This run uses the ASAP7 PDK with modified .lib files. The gates' delay, capacitance and power values were changed, so the results differ from those of the original ASAP7. The other PDK files (.lef, .gds, wire RC) are unchanged.

## src/rtl/id_exe_stage_reg_pkg.sv

```systemverilog
// Shared pipeline definitions used by the ID/EXE stage register and the
// stages around it: datapath width, ALU command encodings, enable
// polarity constants and barrel-shifter shift-type encodings.
package id_exe_stage_reg_pkg;

    localparam int REGISTER_LEN      = 32;
    localparam int SHIFT_OPERAND_LEN = 12;
    localparam int IMM24_LEN         = 24;
    localparam int REG_ADDR_LEN      = 4;
    localparam int EXE_CMD_LEN       = 4;
    localparam int STATUS_LEN        = 4;

    localparam logic ENABLE  = 1'b1;
    localparam logic DISABLE = 1'b0;

    // ALU commands. Several opcodes share an encoding (CMP/SUB, TST/AND,
    // LDR/STR/ADD), so these are plain constants rather than an enum.
    localparam logic [EXE_CMD_LEN-1:0] EXE_NOP = 4'b0000;
    localparam logic [EXE_CMD_LEN-1:0] EXE_MOV = 4'b0001;
    localparam logic [EXE_CMD_LEN-1:0] EXE_ADD = 4'b0010;
    localparam logic [EXE_CMD_LEN-1:0] EXE_ADC = 4'b0011;
    localparam logic [EXE_CMD_LEN-1:0] EXE_SUB = 4'b0100;
    localparam logic [EXE_CMD_LEN-1:0] EXE_SBC = 4'b0101;
    localparam logic [EXE_CMD_LEN-1:0] EXE_AND = 4'b0110;
    localparam logic [EXE_CMD_LEN-1:0] EXE_ORR = 4'b0111;
    localparam logic [EXE_CMD_LEN-1:0] EXE_EOR = 4'b1000;
    localparam logic [EXE_CMD_LEN-1:0] EXE_MVN = 4'b1001;
    localparam logic [EXE_CMD_LEN-1:0] EXE_CMP = 4'b0100;
    localparam logic [EXE_CMD_LEN-1:0] EXE_TST = 4'b0110;
    localparam logic [EXE_CMD_LEN-1:0] EXE_LDR = 4'b0010;
    localparam logic [EXE_CMD_LEN-1:0] EXE_STR = 4'b0010;

    typedef enum logic [1:0] {
        SHIFT_LSL = 2'b00,
        SHIFT_LSR = 2'b01,
        SHIFT_ASR = 2'b10,
        SHIFT_ROR = 2'b11
    } shift_type_e;

endpackage

```

## src/rtl/id_exe_stage_reg_pipe_reg.sv

```systemverilog
// Generic pipeline register with async active-high reset, synchronous
// clear (highest priority after reset) and load enable.
//   clk, rst : clock and async reset
//   clr_i    : synchronous clear to zero
//   en_i     : load d_i when high, hold otherwise
//   d_i/q_o  : WIDTH-bit data in / registered data out
module pipe_reg #(
    parameter int WIDTH = 1
) (
    input  logic             clk,
    input  logic             rst,
    input  logic             clr_i,
    input  logic             en_i,
    input  logic [WIDTH-1:0] d_i,
    output logic [WIDTH-1:0] q_o
);

    always_ff @(posedge clk or posedge rst) begin
        if (rst) begin
            q_o <= '0;
        end else if (clr_i) begin
            q_o <= '0;
        end else if (en_i) begin
            q_o <= d_i;
        end
    end

endmodule

```

## src/rtl/id_exe_stage_reg.sv

```systemverilog
// ID/EXE pipeline stage register. Captures the decoded instruction fields
// from ID each cycle; flush squashes the stage to an all-zero bubble,
// freeze holds it. Control strobes are forced low for non-valid
// instructions, and a simultaneous memory read+write resolves to write.
// Ports: clk, rst (async, active-high), flush, freeze, one *_in per field,
// matching registered *_out, plus valid_in/valid_out.
module id_exe_stage_reg #(
    parameter int REGISTER_LEN = id_exe_stage_reg_pkg::REGISTER_LEN
) (
    input  logic                    clk,
    input  logic                    rst,
    input  logic                    flush,
    input  logic                    freeze,
    input  logic                    valid_in,
    input  logic [REGISTER_LEN-1:0] pc_in,
    input  logic [REGISTER_LEN-1:0] val_rn_in,
    input  logic [REGISTER_LEN-1:0] val_rm_in,
    input  logic [11:0]             shift_operand_in,
    input  logic                    imm_in,
    input  logic [23:0]             signed_imm24_in,
    input  logic [3:0]              exe_cmd_in,
    input  logic                    mem_r_en_in,
    input  logic                    mem_w_en_in,
    input  logic                    wb_en_in,
    input  logic                    b_in,
    input  logic                    s_in,
    input  logic [3:0]              dest_in,
    input  logic [3:0]              src1_in,
    input  logic [3:0]              src2_in,
    input  logic [3:0]              status_in,
    output logic                    valid_out,
    output logic [REGISTER_LEN-1:0] pc_out,
    output logic [REGISTER_LEN-1:0] val_rn_out,
    output logic [REGISTER_LEN-1:0] val_rm_out,
    output logic [11:0]             shift_operand_out,
    output logic                    imm_out,
    output logic [23:0]             signed_imm24_out,
    output logic [3:0]              exe_cmd_out,
    output logic                    mem_r_en_out,
    output logic                    mem_w_en_out,
    output logic                    wb_en_out,
    output logic                    b_out,
    output logic                    s_out,
    output logic [3:0]              dest_out,
    output logic [3:0]              src1_out,
    output logic [3:0]              src2_out,
    output logic [3:0]              status_out
);

    import id_exe_stage_reg_pkg::*;

    localparam int STAGE_W = 3 * REGISTER_LEN + SHIFT_OPERAND_LEN + 1 + IMM24_LEN
                           + EXE_CMD_LEN + 5 + 3 * REG_ADDR_LEN + STATUS_LEN + 1;

    logic               mem_r_en_d;
    logic               mem_w_en_d;
    logic               wb_en_d;
    logic               b_d;
    logic               s_d;
    logic [STAGE_W-1:0] stage_d;
    logic [STAGE_W-1:0] stage_q;

    // Bubbles never carry live strobes; write beats read on a conflict.
    assign mem_w_en_d = valid_in & mem_w_en_in;
    assign mem_r_en_d = valid_in & mem_r_en_in & ~mem_w_en_in;
    assign wb_en_d    = valid_in & wb_en_in;
    assign b_d        = valid_in & b_in;
    assign s_d        = valid_in & s_in;

    assign stage_d = {pc_in, val_rn_in, val_rm_in, shift_operand_in, imm_in,
                      signed_imm24_in, exe_cmd_in, mem_r_en_d, mem_w_en_d,
                      wb_en_d, b_d, s_d, dest_in, src1_in, src2_in,
                      status_in, valid_in};

    // Flush is the clear input so it overrides freeze inside pipe_reg.
    pipe_reg #(
        .WIDTH (STAGE_W)
    ) u_stage (
        .clk   (clk),
        .rst   (rst),
        .clr_i (flush),
        .en_i  (freeze == DISABLE),
        .d_i   (stage_d),
        .q_o   (stage_q)
    );

    assign {pc_out, val_rn_out, val_rm_out, shift_operand_out, imm_out,
            signed_imm24_out, exe_cmd_out, mem_r_en_out, mem_w_en_out,
            wb_en_out, b_out, s_out, dest_out, src1_out, src2_out,
            status_out, valid_out} = stage_q;

endmodule

```

## config.mk

```make
export PLATFORM = asap7
export DESIGN_NAME = id_exe_stage_reg
export DESIGN_NICKNAME = d
export VERILOG_FILES = /design/src/rtl/id_exe_stage_reg_pkg.sv /design/src/rtl/id_exe_stage_reg_pipe_reg.sv /design/src/rtl/id_exe_stage_reg.sv
export SDC_FILE = /design/constraint.sdc
export NUM_CORES = 1
export LEC_CHECK = 0
export BUFFER_PORTS_ARGS = -buffer_cell BUFx2_ASAP7_75t_R
export CAP_MARGIN = 25
export CORE_MARGIN = 1.5
export CORE_UTILIZATION = 40
export CORNER = TC
export DETAILED_ROUTE_END_ITERATION = 8
export GPL_ROUTABILITY_DRIVEN = 0
export PLACE_DENSITY = 0.66
export SYNTH_ARGS = -nofsm -noshare
export SYNTH_HDL_FRONTEND = slang
export SYNTH_HIERARCHICAL = 1
export SYNTH_MINIMUM_KEEP_SIZE = 0
export SYNTH_SLANG_ARGS = --single-unit
export TC_NLDM_LIB_FILES = /design/modified/asap7sc7p5t_AO_RVT_TT_nldm_211120.lib /design/modified/asap7sc7p5t_INVBUF_RVT_TT_nldm_220122.lib /design/modified/asap7sc7p5t_OA_RVT_TT_nldm_211120.lib /design/modified/asap7sc7p5t_SIMPLE_RVT_TT_nldm_211120.lib /design/modified/asap7sc7p5t_SEQ_RVT_TT_nldm_220123.lib
```

## constraint.sdc

```tcl
# times in ps, capacitances in fF
create_clock -name clk -period 520 [get_ports clk]
set_input_delay 26 -clock clk [delete_from_list [all_inputs] [get_ports clk]]
set_output_delay 26 -clock clk [all_outputs]
set_load 2 [all_outputs]
```

## asap7_excerpts/config.mk

```make
# Some lines of asap7/config.mk
# The design's config.mk overrides what is set with ?=.
export DONT_USE_CELLS          = *x1p*_ASAP7* *xp*_ASAP7*
export DONT_USE_CELLS          += SDF* ICG*
export MIN_ROUTING_LAYER       ?= M2
export MIN_CLK_ROUTING_LAYER   ?= M4
export MAX_ROUTING_LAYER       ?= M7
```

## asap7_excerpts/tech.lef

```lef
# Some lines of asap7/lef/asap7_tech_1x_201209.lef
LAYER M1
  TYPE ROUTING ;
  DIRECTION VERTICAL ;
  PITCH 0.036 ;
  WIDTH 0.018 ;
END M1
LAYER M2
  TYPE ROUTING ;
  DIRECTION HORIZONTAL ;
  WIDTH 0.018 ;
  PITCH 0.045 0.036 ;
END M2
LAYER M3
  TYPE ROUTING ;
  DIRECTION VERTICAL ;
  PITCH 0.036 ;
  WIDTH 0.018 ;
END M3
LAYER M4
  TYPE ROUTING ;
  DIRECTION HORIZONTAL ;
  PITCH 0.048 ;
  WIDTH 0.024 ;
END M4
LAYER M5
  TYPE ROUTING ;
  DIRECTION VERTICAL ;
  PITCH 0.048 ;
  WIDTH 0.024 ;
END M5
LAYER M6
  TYPE ROUTING ;
  DIRECTION HORIZONTAL ;
  PITCH 0.064 ;
  WIDTH 0.032 ;
END M6
LAYER M7
  TYPE ROUTING ;
  DIRECTION VERTICAL ;
  PITCH 0.064 ;
  WIDTH 0.032 ;
  TYPE ROUTING ;
  DIRECTION VERTICAL ;
END M7
# Some lines of asap7/lef/asap7sc7p5t_28_R_1x_220121a.lef
SITE asap7sc7p5t
  CLASS CORE ;
  SIZE 0.054 BY 0.270 ;
END asap7sc7p5t
```

## asap7_excerpts/setRC.tcl

```tcl
# Some lines of asap7/setRC.tcl
# Resistance in kohm and capacitance in fF, per um of wire. Final timing uses extracted values instead.
set_layer_rc -layer M2 -resistance 4.62311E-02 -capacitance 1.84542E-01
set_layer_rc -layer M3 -resistance 3.63251E-02 -capacitance 1.53955E-01
set_layer_rc -layer M4 -resistance 2.03083E-02 -capacitance 1.89434E-01
set_layer_rc -layer M5 -resistance 1.93005E-02 -capacitance 1.71593E-01
set_layer_rc -layer M6 -resistance 1.18619E-02 -capacitance 1.76146E-01
set_layer_rc -layer M7 -resistance 1.25311E-02 -capacitance 1.47030E-01
set_wire_rc -signal -resistance 3.23151E-02 -capacitance 1.73323E-01
set_wire_rc -clock -resistance 5.13971E-02 -capacitance 1.44549E-01
```

## asap7_excerpts/modified/cells.lib

```liberty
/* modified .lib: these are not the original PDK's values */
/* An excerpt, not the whole library; the values are the modified ones that the flow read. It holds,
   for a selection of cell families, the type with the most total area after synthesis (run 1). Some
   cells of the worst setup path after layout (run 1) are included. Delay tables are given for some
   arcs of that path, cut to the rows and columns near its slews and loads. Further tables are
   examples, with their first few index points only. All files have the units and conditions of the
   first. Other cells, attributes and tables are omitted. */
/* /design/modified/asap7sc7p5t_AO_RVT_TT_nldm_211120.lib (modified) */
library (asap7sc7p5t_AO_RVT_TT_nldm_211120) {
  delay_model : table_lookup;
  capacitive_load_unit (1,ff);
  leakage_power_unit : "1pW";
  time_unit : "1ps";
  voltage_unit : "1V";
  nom_voltage : 0.7;
  lu_table_template (delay_template_7x7_x1) {
    variable_1 : input_net_transition;
    variable_2 : total_output_net_capacitance;
  }
  power_lut_template (power_template_7x7_x1) {
    variable_1 : input_transition_time;
    variable_2 : total_output_net_capacitance;
  }
  cell (AOI21x1_ASAP7_75t_R) {
    area : 0.11664;
    leakage_power () {
      value : 91.4105;
    }
    pin (Y) {
      direction : output;
      function : "(!A1 * !B) + (!A2 * !B)";
      max_capacitance : 23.04;
      timing () {
        related_pin : "A1";
        timing_sense : negative_unate;
        timing_type : combinational;
        cell_rise (delay_template_7x7_x1) {
          index_1 ("10, 20, 40");
          index_2 ("0.72, 1.44");
          values ( \
            "9.35229, 11.8793", \
            "11.2083, 14.0164", \
            "13.8275, 17.1672" \
          );
        }
      }
      internal_power () {
        related_pin : "B";
        when : "(!A1 * !A2)";
        rise_power (power_template_7x7_x1) {
          index_1 ("5, 10, 20");
          index_2 ("0.36, 0.72, 1.44");
          values ( \
            "0.291706, 0.296245, 0.301783", \
            "0.285099, 0.290744, 0.295851", \
            "0.284797, 0.284727, 0.286499" \
          );
        }
      }
    }
    pin (A1) {
      direction : input;
      capacitance : 1.25715;
    }
    pin (A2) {
      direction : input;
      capacitance : 1.08852;
    }
    pin (B) {
      direction : input;
      capacitance : 1.28184;
    }
  }
}
/* /design/modified/asap7sc7p5t_INVBUF_RVT_TT_nldm_220122.lib (modified) */
library (asap7sc7p5t_INVBUF_RVT_TT_nldm_211120) {
  lu_table_template (delay_template_7x7_x1) {
    variable_1 : input_net_transition;
    variable_2 : total_output_net_capacitance;
  }
  cell (BUFx2_ASAP7_75t_R) {
    area : 0.0729;
    pin (Y) {
      direction : output;
      function : "A";
      max_capacitance : 92.16;
      timing () {
        related_pin : "A";
        timing_sense : positive_unate;
        timing_type : combinational;
        cell_fall (delay_template_7x7_x1) {
          index_1 ("5, 10");
          index_2 ("1.44, 2.88");
          values ( \
            "16.6221, 19.3659", \
            "18.1389, 20.9022" \
          );
        }
      }
    }
    pin (A) {
      direction : input;
      capacitance : 0.438109;
    }
  }
  cell (BUFx3_ASAP7_75t_R) {
    area : 0.08748;
    pin (Y) {
      direction : output;
      function : "A";
      max_capacitance : 92.16;
      timing () {
        related_pin : "A";
        timing_sense : positive_unate;
        timing_type : combinational;
        cell_rise (delay_template_7x7_x1) {
          index_1 ("80, 160, 320");
          index_2 ("23.04, 46.08");
          values ( \
            "56.5578, 83.9775", \
            "65.3518, 92.8683", \
            "76.919, 104.274" \
          );
        }
      }
    }
    pin (A) {
      direction : input;
      capacitance : 0.516264;
    }
  }
  cell (BUFx4f_ASAP7_75t_R) {
    area : 0.11664;
    leakage_power () {
      value : 182.811;
    }
    pin (Y) {
      direction : output;
      function : "A";
      max_capacitance : 184.32;
    }
    pin (A) {
      direction : input;
      capacitance : 0.823436;
    }
  }
  cell (INVx1_ASAP7_75t_R) {
    area : 0.04374;
    leakage_power () {
      value : 30.6953;
    }
    pin (Y) {
      direction : output;
      function : "!A";
      max_capacitance : 46.08;
    }
    pin (A) {
      direction : input;
      capacitance : 0.564134;
    }
  }
  cell (INVx4_ASAP7_75t_R) {
    area : 0.08748;
    pin (Y) {
      direction : output;
      function : "!A";
      max_capacitance : 184.32;
      timing () {
        related_pin : "A";
        timing_sense : negative_unate;
        timing_type : combinational;
        cell_rise (delay_template_7x7_x1) {
          index_1 ("5, 10, 20");
          index_2 ("46.08, 92.16");
          values ( \
            "39.737, 76.419", \
            "41.2108, 77.844", \
            "44.3088, 80.8064" \
          );
        }
      }
    }
    pin (A) {
      direction : input;
      capacitance : 2.12617;
    }
  }
}
/* /design/modified/asap7sc7p5t_SIMPLE_RVT_TT_nldm_211120.lib (modified) */
library (asap7sc7p5t_SIMPLE_RVT_TT_nldm_211120) {
  lu_table_template (delay_template_7x7_x1) {
    variable_1 : input_net_transition;
    variable_2 : total_output_net_capacitance;
  }
  power_lut_template (power_template_7x7_x1) {
    variable_1 : input_transition_time;
    variable_2 : total_output_net_capacitance;
  }
  cell (AND2x2_ASAP7_75t_R) {
    area : 0.08748;
    leakage_power () {
      value : 136.305;
    }
    pin (Y) {
      direction : output;
      function : "(A * B)";
      max_capacitance : 92.16;
      timing () {
        related_pin : "A";
        timing_sense : positive_unate;
        timing_type : combinational;
        cell_rise (delay_template_7x7_x1) {
          index_1 ("5, 10, 20");
          index_2 ("1.44, 2.88, 5.76");
          values ( \
            "13.9313, 16.5003, 20.9635", \
            "14.7997, 17.3609, 21.8414", \
            "16.4548, 19.0116, 23.4806" \
          );
        }
      }
    }
    pin (A) {
      direction : input;
      capacitance : 0.44466;
    }
    pin (B) {
      direction : input;
      capacitance : 0.484216;
    }
  }
  cell (NAND2x1_ASAP7_75t_R) {
    area : 0.08748;
    leakage_power () {
      value : 84.849;
    }
    pin (Y) {
      direction : output;
      function : "(!A) + (!B)";
      max_capacitance : 46.08;
      timing () {
        related_pin : "B";
        timing_sense : negative_unate;
        timing_type : combinational;
        cell_fall (delay_template_7x7_x1) {
          index_1 ("40, 80, 160, 320");
          index_2 ("0.72, 1.44");
          values ( \
            "15.3554, 20.11", \
            "19.0175, 25.4516", \
            "22.9315, 31.6785", \
            "25.7073, 37.7846" \
          );
        }
      }
    }
    pin (A) {
      direction : input;
      capacitance : 1.12881;
    }
    pin (B) {
      direction : input;
      capacitance : 1.12898;
    }
  }
  cell (OR2x2_ASAP7_75t_R) {
    area : 0.08748;
    leakage_power () {
      value : 135.167;
    }
    pin (Y) {
      direction : output;
      function : "(A) + (B)";
      max_capacitance : 92.16;
      timing () {
        related_pin : "A";
        timing_sense : positive_unate;
        timing_type : combinational;
        cell_rise (delay_template_7x7_x1) {
          index_1 ("5, 10, 20");
          index_2 ("1.44, 2.88, 5.76");
          values ( \
            "13.4569, 15.9106, 20.3001", \
            "14.74, 17.2053, 21.5968", \
            "17.1891, 19.6227, 24.0124" \
          );
        }
      }
      internal_power () {
        related_pin : "B";
        rise_power (power_template_7x7_x1) {
          index_1 ("5, 10, 20");
          index_2 ("1.44, 2.88");
          values ( \
            "0.292781, 0.307711", \
            "0.286127, 0.300945", \
            "0.271825, 0.282413" \
          );
        }
      }
    }
    pin (A) {
      direction : input;
      capacitance : 0.60806;
    }
    pin (B) {
      direction : input;
      capacitance : 0.624917;
    }
  }
  cell (TIEHIx1_ASAP7_75t_R) {
    area : 0.04374;
    leakage_power () {
      value : 0.754076;
    }
    pin (H) {
      direction : output;
      function : "1";
    }
  }
}
/* /design/modified/asap7sc7p5t_SEQ_RVT_TT_nldm_220123.lib (modified) */
library (asap7sc7p5t_SEQ_RVT_TT_nldm_220123) {
  lu_table_template (delay_template_7x7) {
    variable_1 : input_net_transition;
    variable_2 : total_output_net_capacitance;
  }
  power_lut_template (passive_power_template_7x1) {
    variable_1 : input_transition_time;
  }
  cell (DFFASRHQNx1_ASAP7_75t_R) {
    area : 0.37908;
    leakage_power () {
      value : 242.386;
    }
    pin (QN) {
      direction : output;
      function : "IQN";
      max_capacitance : 46.08;
      timing () {
        related_pin : "CLK";
        timing_sense : non_unate;
        timing_type : rising_edge;
        cell_rise (delay_template_7x7) {
          index_1 ("5, 10, 20");
          index_2 ("0.72, 1.44");
          values ( \
            "61.5432, 67.7671", \
            "63.6128, 69.8347", \
            "67.6393, 73.882" \
          );
        }
      }
    }
    pin (CLK) {
      direction : input;
      capacitance : 0.476786;
      internal_power () {
        when : "(!D * !RESETN * !SETN * !QN)";
        rise_power (passive_power_template_7x1) {
          index_1 ("5, 10");
          values ( \
            "0.320417, 0.31693" \
          );
        }
      }
    }
    pin (D) {
      direction : input;
      capacitance : 0.578529;
    }
    pin (RESETN) {
      direction : input;
      capacitance : 0.761984;
    }
    pin (SETN) {
      direction : input;
      capacitance : 1.11183;
    }
    ff (IQN,IQNN) {
      clear : "!SETN";
      clocked_on : "CLK";
      next_state : "!D";
      preset : "!RESETN";
    }
  }
}
```

The following results are with the modified .lib, not the original.
# Word level (Yosys, flattened, before mapping)

Index checks and enable logic that the tools add are counted.

Output and inout bits: 159
Latch bits: 0
Bits in read-only memories: 0
Memory bits (writable): 0
Input bits: 163
Memories kept: 0
Register bits after elaboration: 159

Shift-type cells: 0
Add/subtract/negate cells: 0
$mul: 0
Reductions and logical operators: 0
Divide/modulo/power cells: 0
Equal/unequal tests: 1
Magnitude comparators: 0
Multiplexer cells: 2
Bitwise operators: 7

Operators by type and width:

| cell               | count |
|---|---|
| $mux 159           | 2 |
| $and 1x1->1        | 6 |
| $ne 2x2->1 const B | 1 |
| $not 1->1          | 1 |

# Longest topological paths before layout

Gate-level depths: netlist (run 1).

Depth in word-level cells: 4
Gate-level depth with buffers: 7

# By module

Netlist (run 1), hierarchy kept.

By module, submodules not included:

| module           | instances | area each (um2) | cells an instance | seq. area each (um2) |
|---|---|---|---|---|
| pipe_reg         | 1         | 120.533         | 851               | 60.274 |
| id_exe_stage_reg | 1         | 0.642           | 7                 | 0.000 |

# Least setup slack after synthesis (run 1)

OpenSTA, ideal clock, no wires.

Path type: input-to-reg
Start: in freeze
End: reg u_stage.q_o[10]
Buffers on the path: 4
Arrival: 121.6 ps
Stages: 7
Slack: 366.8 ps
Path through: INVx1 -> BUFx6f -> BUFx6f -> BUFx12f -> BUFx12f -> NAND2x2 -> AOI21x1

Longest elaborated chain between the ends: 1

RTL lines:

| what                 | RTL line                        | source |
|---|---|---|
| from (decl)          | id_exe_stage_reg.sv:13          | `input logic freeze,` |
| $ne 2x2->1 (no line) | n/a                             |  |
| to (signal assigned) | id_exe_stage_reg_pipe_reg.sv:24 | `q_o <= d_i;` |
| to (decl)            | id_exe_stage_reg_pipe_reg.sv:15 | `output logic [WIDTH-1:0] q_o` |

Every way passes these cells.
A chain may end at the register's enable or synchronous reset.

# Final worst setup path (run 1)

Start: in freeze
End: reg u_stage.q_o[73]

The elaborated chain is that of the path after synthesis.

# The excerpt's cells in the synthesized netlist (run 1)

Cells by type:

| cell type       | count | area (um2) |
|---|---|---|
| DFFASRHQNx1     | 159   | 60.274 |
| AOI21x1         | 159   | 18.546 |
| OR2x2           | 159   | 13.909 |
| NAND2x1         | 139   | 12.160 |
| INVx1           | 162   | 7.086 |
| BUFx4f          | 17    | 1.983 |
| BUFx3           | 15    | 1.312 |
| BUFx2           | 16    | 1.166 |
| AND2x2          | 4     | 0.350 |
| TIEHIx1         | 1     | 0.044 |
| other types (4) | 27    | 4.345 |
| total           | 858   | 121.174 |

# Cell delays on the worst setup path of the routed design (run 1)

Extracted parasitics: loads include the wires, and delays are computed at the effective capacitance, not at the whole load.

Path type: input-to-reg
Arrival at the input port: 26.0 ps

Arcs:

| cell type | arc     | edge in and out | input wire delay (ps) | input transition (ps) | fanout | load (fF) | arc delay (ps) | arrival at the output (ps) |
|---|---|---|---|---|---|---|---|---|
| BUFx2     | A -> Y  | fall -> fall    | 0.0                   | 0.1                   | 1      | 2.44      | 16.9           | 42.9 |
| INVx4     | A -> Y  | fall -> rise    | 0.3                   | 12.0                  | 89     | 91.14     | 49.4           | 92.6 |
| BUFx3     | A -> Y  | rise -> rise    | 53.3                  | 239.5                 | 25     | 26.23     | 72.6           | 218.5 |
| NAND2x1   | B -> Y  | rise -> fall    | 3.9                   | 80.6                  | 1      | 1.44      | 25.4           | 247.9 |
| AOI21x1   | A1 -> Y | fall -> rise    | 0.1                   | 31.5                  | 1      | 0.90      | 13.5           | 261.5 |

Arrival: 261.6 ps
Data required time: 554.4 ps
Slack: 292.8 ps

The following results are with the modified .lib, not the original.
==> results of run 1 <==
==> cells in the final DEF, fill, tap and decap left out <==
cell type	n
NAND2x1	139
OR2x2	159
TIEHIx1	159
BUFx10	16
BUFx3	8
NAND2x2	20
AND3x4	1
INVx1	160
BUFx4	6
AOI21x1	159
BUFx6f	8
AND2x2	4
INVx5	2
INVx4	6
BUFx16f	2
DFFASRHQNx1	159
INVx3	2
BUFx2	639
==> worst max path at each step <==
stage                             endpoint  slack, ps  depth (start not counted)       startpoint
after floorplan             u_stage/q_o[0]        148                          1              rst
after global placement    u_stage/q_o[144]        247                          5           freeze
after detailed placement   u_stage/q_o[56]        244                          5           freeze
after CTS                    val_rn_out[1]        313                          2  u_stage/q_o[96]
after global routing       u_stage/q_o[50]        297                          5           freeze
final                      u_stage/q_o[73]        293                          5           freeze
==> stage by stage <==
| step | util (%) | cells | setup WS (ps) |
|---|---|---|---|
| global placement | 50.4 | 1426 | 247 |
| floorplan | - | 1016 | 148 |
| CTS | 59.2 | 1750 | 313 |
| finish | 59.9 | 1777 | 293 |
| global route | 59.9 | 1777 | 297 |
| detailed placement | 50.5 | 1427 | 244 |
==> cells in the mapped netlist, drive strengths merged <==
| cell type | instances | area (um2) |
|---|---|---|
| AND2 | 4 | 0.350 |
| AND3 | 1 | 0.204 |
| AOI21 | 159 | 18.5 |
| BUF | 54 | 5.69 |
| DFFASRHQN | 159 | 60.3 |
| INV | 162 | 7.09 |
| NAND2 | 159 | 15.1 |
| OR2 | 159 | 13.9 |
| TIEHI | 1 | 0.0437 |
==> per-layer routing <==
metal	GRT usage (%)	vias to the layer above
M1	-	3926
M2	20.1	5329
M3	16.4	705
M4	4.39	166
M5	2.91	0
M6	0	0
M7	0	-
==> kinds of logic (layout without fill, tap and decap cells) <==
family                 after synthesis  count (layout)  synth area share (%)
other                                1             159                0.0361
AO/OA/AOI/OAI                      159             159                  15.3
flip-flops                         159             159                  49.7
AND/OR/NAND/NOR                    323             323                  24.4
buffers and inverters              216             849                  10.5
==> timing repair <==
item	CTS	global route
setup buffers	0	0
hold endpoints to repair	190	17
hold buffers	292	27
endpoints found under the setup margin	0	0
==> where the power goes <==
group / switching, uW / internal [uW] / leakage (uW)
clock: 138 / 231 / 0.00462
combinational: 109 / 132 / 0.0752
sequential: 11.0 / 309 / 0.0205
==> final cells by class <==
type | instances | area [um2]
Fill cell | 1529 | 121
Clock buffer | 23 | 4.20
Multi-Input combinational cell | 482 | 48.1
Timing Repair Buffer | 656 | 48.8
Tap cell | 128 | 3.73
Clock inverter | 8 | 0.714
Inverter | 162 | 7.16
Sequential cell | 159 | 60.3
Tie cell | 159 | 6.95
==> worst min-delay path, stage by stage <==
cell and delay, ps:
BUFx2 14, BUFx2 22, NAND2x2 17, AOI21x1 9
==> results.yml, run 1 <==
status:
  status: "completed"
logic_synthesis:
  ys_types: 14
  synth.avg_cell_area_um2: 0.141
  ys_seq_elements: 159
  ys_seq_area_share_pct: 49.7
  yosys_warnings: 33
  syn_area_um2: 121
  synthCells: 858
sta:
  grt_setup_unrepaired: "no"
  setup_viol: 0
  worst_pin_slew_ps: 290
  period_needed_ps: 227
  finClkSkew_ps: 0
  hold_slack_ps: 3.16
  tns_ps: 0
  period_share_pct: 43.7
  hold_viol: 0
  max_slew_margin_pct: 9.27
  slew_viol_final: 0
  max_freq_ghz: 4.40
critical_path:
  cp_max_fo: 89
  r2r_start: "u_stage/q_o[67]"
  cp.required_ps: 554
  cp_cell_sequence: "BUFx2 -> INVx4 -> BUFx3 -> NAND2x1 -> AOI21x1"
  crit_arrival_ps: 262
  rrSetupSlack_ps: 383
  critPathBufInv: 3
  rr_worst_depth: 2
  critPathLaunchType: "input pin"
  r2r_end: "u_stage/q_o[67]"
  end_kind: "flip-flop"
  critical_path.top_delay_family: "buffers and inverters"
  worst_path_max_delay_cell: "BUFx3"
  crit_type: "in2reg"
  slowest_delay_ps: 73
clocking:
  cts_resized: 0
  cts_root_buf: "BUFx4"
  clockBufferDepth: 2
  clock_latency_ps: 70
  clock-sinks: 159
  path_clk_slew_ps: 14
  cts_buffers: 17
  cts_tree: "built"
  ctsHtreeMaxLevel: 4
layout:
  diodes: 0
  fin_nets: 1800
  stdcell_area_um2: 180
  areaGrowthSynthToFinish_pct: 48.5
  top_regs: "u_stage/q_o: 159 flops"
  largest_reg_flops: 159
  drive_above_1_share_pct: 52.9
  regMostFlops: "u_stage/q_o"
floorplan:
  pin_count: 322
  row_count: 64
  die_w_um: 20.4
  die_area_um2: 416
  coreArea_um2: 300
  start_util_pct: 40.3
  die_h_um: 20.4
detailed_routing:
  viasPerCell: 5.70
  top_layer: "M5"
  wl_per_cell_um: 1.75
  drt_iter0_drc: 190
  wl_um: 3110
  wl_m3_um: 1410
  drc: 0
  drt-m2-wl_um: 1130
  first_pass_iters: 4
  vias: 10100
  wl_m4_um: 409
  antenna_left: 0
power_and_ir_drop:
  cellPowerDensity_mw_per_mm2: 5180
  vdd_drop_max_uv: 1910
  power.total_uw: 931
  leakage_uw: 0.100
worst_hold_path:
  worstHoldStart: "valid_in"
  holdPathStages: 4
  hold-path-endpoint: "u_stage/q_o[0]"
  hp-class: "in2reg"
grt:
  grt_pass1_wl_um: 4780
  overflow: 0
  grt_pass1_vias: 9578
  grt_max_degree: 90
  track_usage_pct: 8.85
job:
  max_cap_violations: 0
placed_design:
  dp_hpwl_um: 2160
  io_buffers: 321
  placed_area_um2: 152
(Power assumes the default switching activity.)
==> inputs of run 2 (changes only) <==
--- a/config.mk
+++ b/config.mk
@@ -12,7 +12,7 @@
 export CORNER = TC
 export DETAILED_ROUTE_END_ITERATION = 8
 export GPL_ROUTABILITY_DRIVEN = 0
-export PLACE_DENSITY = 0.66
+export PLACE_DENSITY = 0.69
 export SYNTH_ARGS = -nofsm -noshare
 export SYNTH_HDL_FRONTEND = slang
 export SYNTH_HIERARCHICAL = 1
==> constraint.sdc (replaced) <==
# times in ps, capacitances in fF
create_clock -name clk -period 200 [get_ports clk]
set_input_delay 10 -clock clk [delete_from_list [all_inputs] [get_ports clk]]
set_output_delay 10 -clock clk [all_outputs]
set_load 2 [all_outputs]
The following results are with the modified .lib, not the original.
==> run 2 against run 1 <==
Effect of this change:
- largest cell class is now non-clock buffers
- final area increased by 13%
- non-clock buffer count rose by 296
- first-iteration DRC count up 3.7%
==> results.yml, run 2 (synthesized netlist as in run 1, its figures left out) <==
critical_path:
  cp.required_ps: 190
  r2r_start: "u_stage/q_o[136]"
  crit_arrival_ps: 184
  crit_type: "reg2out"
  rrSetupSlack_ps: 38
  end_kind: "output pin"
  critPathLaunchType: "flip-flop"
  cp_max_fo: 2
  rr_worst_depth: 4
  r2r_end: "u_stage/q_o[136]"
layout:
  drive_above_1_share_pct: 60.1
  fin_nets: 2096
  regMostFlops: "u_stage/q_o"
  largest_reg_flops: 159
  nFillCells: 1377
  final_cell_mix: "920 x BUFx2, 160 x INVx1"
  stdcell_area_um2: 203
  diodes: 0
  ff_latch_area_um2: 60.3
  post-route-util_pct: 67.5
  top_regs: "u_stage/q_o: 159 flops"
  multi_input_area_um2: 48.1
  final_common_cell: "BUFx2"
  areaGrowthSynthToFinish_pct: 67.4
detailed_routing:
  wl_per_cell_um: 1.75
  drc: 0
  first_pass_iters: 4
  drt_iter0_drc: 197
  antenna_left: 0
  viasPerCell: 5.61
  vias: 11600
  wl_um: 3620
sta:
  setup_viol: 0
  max_slew_margin_pct: 64.1
  finClkSkew_ps: 0
  period_share_pct: 96.8
  worst_pin_slew_ps: 115
  hold_slack_ps: 1.37
  max_freq_ghz: 5.17
  period_needed_ps: 194
  fin_ws_ps: 6.45
  hold_viol: 0
  slew_viol_final: 0
floorplan:
  coreArea_um2: 300
  pin_count: 322
  start_util_pct: 40.3
  die_h_um: 20.4
  row_count: 64
  die_area_um2: 416
  die_w_um: 20.4
grt:
  overflow: 0
  track_usage_pct: 9.29
  grt_max_degree: 35
  grt_pass1_wl_um: 4960
  grt_pass1_vias: 9683
worst_hold_path:
  worstHoldStart: "flush"
  hp-class: "in2reg"
  hold-path-endpoint: "u_stage/q_o[76]"
  holdPathStages: 4
clocking:
  cts_tree: "built"
  clock_latency_ps: 69
  ctsHtreeMaxLevel: 4
  cts_root_buf: "BUFx4"
  clock-sinks: 159
  clockBufferDepth: 2
  cts_buffers: 17
  path_clk_slew_ps: 17
power_and_ir_drop:
  leakage_uw: 0.120
  vdd_drop_max_uv: 6220
  power.total_uw: 2640
  cellPowerDensity_mw_per_mm2: 13000
placed_design:
  placed_area_um2: 153
  post-place-ws_ps: 24.6
  dp_hpwl_um: 2260
  io_buffers: 321
status:
  status: "completed"
job:
  max_cap_violations: 0
run 2: cell count changes in the layout (fill, tap and decap cells not counted):
cell / previous run / this run
BUFx2: 639 / 920
BUFx6f: 8 / 23
BUFx3: 8 / 12
BUFx4: 6 / 2
INVx4: 6 / 3
INVx5: 2 / 5
CKINVDCx5p33: 0 / 1
run 2: power by group:
group	internal (uW)	switching [uW]
clock	661	390
combinational	440	312
sequential	803	29.6
total	1900	732
run 2: worst max path at each step:
stage                     startpoint         endpoint  slack [ps]
global route        u_stage/q_o[107]   val_rn_out[12]          -1
global placement              freeze  u_stage/q_o[99]          27
CTS                  u_stage/q_o[63]    val_rm_out[0]           7
detailed placement            freeze  u_stage/q_o[94]          25
floorplan                        rst   u_stage/q_o[0]          28
finish              u_stage/q_o[107]   val_rn_out[12]           6
run 2: through the flow:
stage                     setup TNS, ps  cells
after floorplan                       0   1016
after global placement                0   1440
after detailed placement              0   1440
after CTS                             0   1769
after global routing              -2.27   2074
final                                 0   2074
run 2: timing repair:
item,4_1_cts,5_1_grt
setup buffers,0,1
hold buffers,297,304
hold endpoints to repair,318,84
resized for setup,0,1
endpoints found under the setup margin,0,2
run 2: worst max-delay path, cell delays in order, from the launching register on:
cell	delay, ps
DFFASRHQNx1	78
INVx1	13
BUFx2	20
run 2: layout make-up:
cell class	count	share of cell area, %
Tap cell	128	1.84
Clock inverter	9	0.532
Timing Repair Buffer	952	35.0
Sequential cell	159	29.7
Clock buffer	23	2.24
Inverter	162	3.53
Multi-Input combinational cell	482	23.7
Tie cell	159	3.43
run 2: metal layers:
layer / wire length (um) / up-vias / global-route usage [%]
M1: - / 4519 / -
M2: 1230 / 6121 / 19.9
M3: 1760 / 811 / 18.0
M4: 435 / 183 / 4.82
M5: 193 / 0 / 3.00
M6: 0 / 0 / 0
M7: 0 / - / 0
==> inputs of run 3 (changes only) <==
==> constraint.sdc (replaced) <==
# times in ps, capacitances in fF
create_clock -name clk -period 161 [get_ports clk]
set_input_delay 8.05 -clock clk [delete_from_list [all_inputs] [get_ports clk]]
set_output_delay 8.05 -clock clk [all_outputs]
set_load 2 [all_outputs]
The following results are with the modified .lib, not the original.
==> run 3 against run 2 <==
Effect of this change:
- the flow now finishes with violations (setup timing)
- hold slack better by 7.0 ps
- first-iteration DRC count is 10% higher
- clock power is 35% higher
- total power is 37% higher
- count of clock-buffer cells in the layout is 2 higher
==> results.yml, run 3 (synthesized netlist as in run 1, its figures left out) <==
status:
  status: "finished, violations left"
  violations: "setup timing"
placed_design:
  post-place-ws_ps: 6.23
  dp_hpwl_um: 2290
  io_buffers: 321
layout:
  ff_latch_area_um2: 60.3
  nFillCells: 1065
  largest_reg_flops: 159
  diodes: 0
  areaGrowthSynthToFinish_pct: 85.9
  fin_nets: 2315
  multi_input_area_um2: 48.1
  final_cell_mix: "790 x BUFx2, 346 x BUFx3, 160 x INVx1"
  regMostFlops: "u_stage/q_o"
  drive_above_1_share_pct: 64.2
  top_regs: "u_stage/q_o: 159 flops"
  final_common_cell: "BUFx2"
detailed_routing:
  drt_iter0_drc: 217
  viasPerCell: 5.79
  drt-m2-wl_um: 1360
  first_pass_iters: 4
  wl_per_cell_um: 1.94
  vias: 13300
  wl_m3_um: 2320
  antenna_left: 0
  wl_m4_um: 525
  wl_um: 4450
  drc: 0
clocking:
  cts_buffers: 17
  ctsHtreeMaxLevel: 4
  clock-sinks: 159
  path_clk_slew_ps: 16
  clockBufferDepth: 2
  cts_root_buf: "BUFx4"
  clock_latency_ps: 72
  cts_tree: "built"
grt:
  grt_pass1_vias: 10900
  grt_pass1_wl_um: 5460
  grt_max_degree: 32
  track_usage_pct: 10.3
  overflow: 0
floorplan:
  die_h_um: 20.4
  die_w_um: 20.4
  row_count: 64
  pin_count: 322
  die_area_um2: 416
  start_util_pct: 40.3
  coreArea_um2: 300
sta:
  setup_viol: 182
  max_slew_margin_pct: 58.1
  period_needed_ps: 194
  grt_setup_unrepaired: "yes"
  max_freq_ghz: 5.16
  hold_viol: 0
  fin_ws_ps: -33.0
  worst_pin_slew_ps: 134
  hold_slack_ps: 8.37
  finClkSkew_ps: 0
  slew_viol_final: 0
  period_share_pct: 120
power_and_ir_drop:
  cellPowerDensity_mw_per_mm2: 16000
  leakage_uw: 0.147
  vdd_drop_max_uv: 7840
critical_path:
  crit_type: "reg2out"
  cp_cell_sequence: "INVx1 -> BUFx3"
  slowest_delay_ps: 78
  cp_max_fo: 2
  cp.required_ps: 153
  worst_path_max_delay_cell: "DFFASRHQNx1"
  critPathLaunchType: "flip-flop"
  end_kind: "output pin"
  crit_arrival_ps: 186
worst_hold_path:
  hp-class: "in2reg"
job:
  max_cap_violations: 0
## run 3: final timing paths
kind	from	to	cells after the start	slack [ps]
worst max-delay path	u_stage/q_o[112]	val_rn_out[17]	2	-33
worst min register to register	u_stage/q_o[50]	u_stage/q_o[50]	3	88
max in group asynchronous	rst	u_stage/q_o[79]	7	93
worst max register to register	u_stage/q_o[10]	u_stage/q_o[10]	5	-19
worst min-delay path	mem_r_en_in	u_stage/q_o[21]	6	8
min in group asynchronous	rst	u_stage/q_o[133]	7	18
## run 3: power breakdown
part	internal, uW	leakage (uW)	switching [uW]
sequential	997	0.0205	36.8
clock	927	0.00576	497
combinational	715	0.121	433
total	2640	0.147	967
## run 3: final cells by class
type | count | share of cell area [%]
multi-input combinational | 482 | 21.3
sequential | 159 | 26.8
inverter | 162 | 3.18
tie | 159 | 3.09
clock inverter | 7 | 0.408
tap | 128 | 1.66
timing repair buffer | 1171 | 41.3
clock buffer | 25 | 2.30
## run 3: repair_timing
item / 4_1_cts / 5_1_grt
hold buffers: 321 / 333
resized for setup: 159 / 18
pin swaps: 0 / 13
setup buffers: 114 / 62
setup endpoints to repair: 159 / 173
hold endpoints to repair: 318 / 116
## run 3: critical path: cells and delay by family (launching register included)
family                 cells  cell delay (ps)
flip-flops                 1               78
buffers and inverters      2               35
## run 3: stage by stage
step	util, %	cells	cell area [um2]	TNS (ps)	total power (uW)
after floorplan	-	1016	128	0	1460
after CTS	65.3	1915	196	-3543	3370
after global placement	51.4	1448	154	0	1680
after global routing	75.0	2293	225	-5079	3680
final	75.0	2293	225	-3749	3610
after detailed placement	51.4	1448	154	0	1690
## run 3: layer usage
metal / GRT usage [%] / vias up / share of wire (%)
M1: - / 4957 / -
M3: 20.5 / 1130 / 52
M4: 4.70 / 226 / 12
M5: 3.70 / 2 / 5.5
M2: 21.6 / 6962 / 30
M7: 0 / - / 0
M6: 0 / 0 / 0
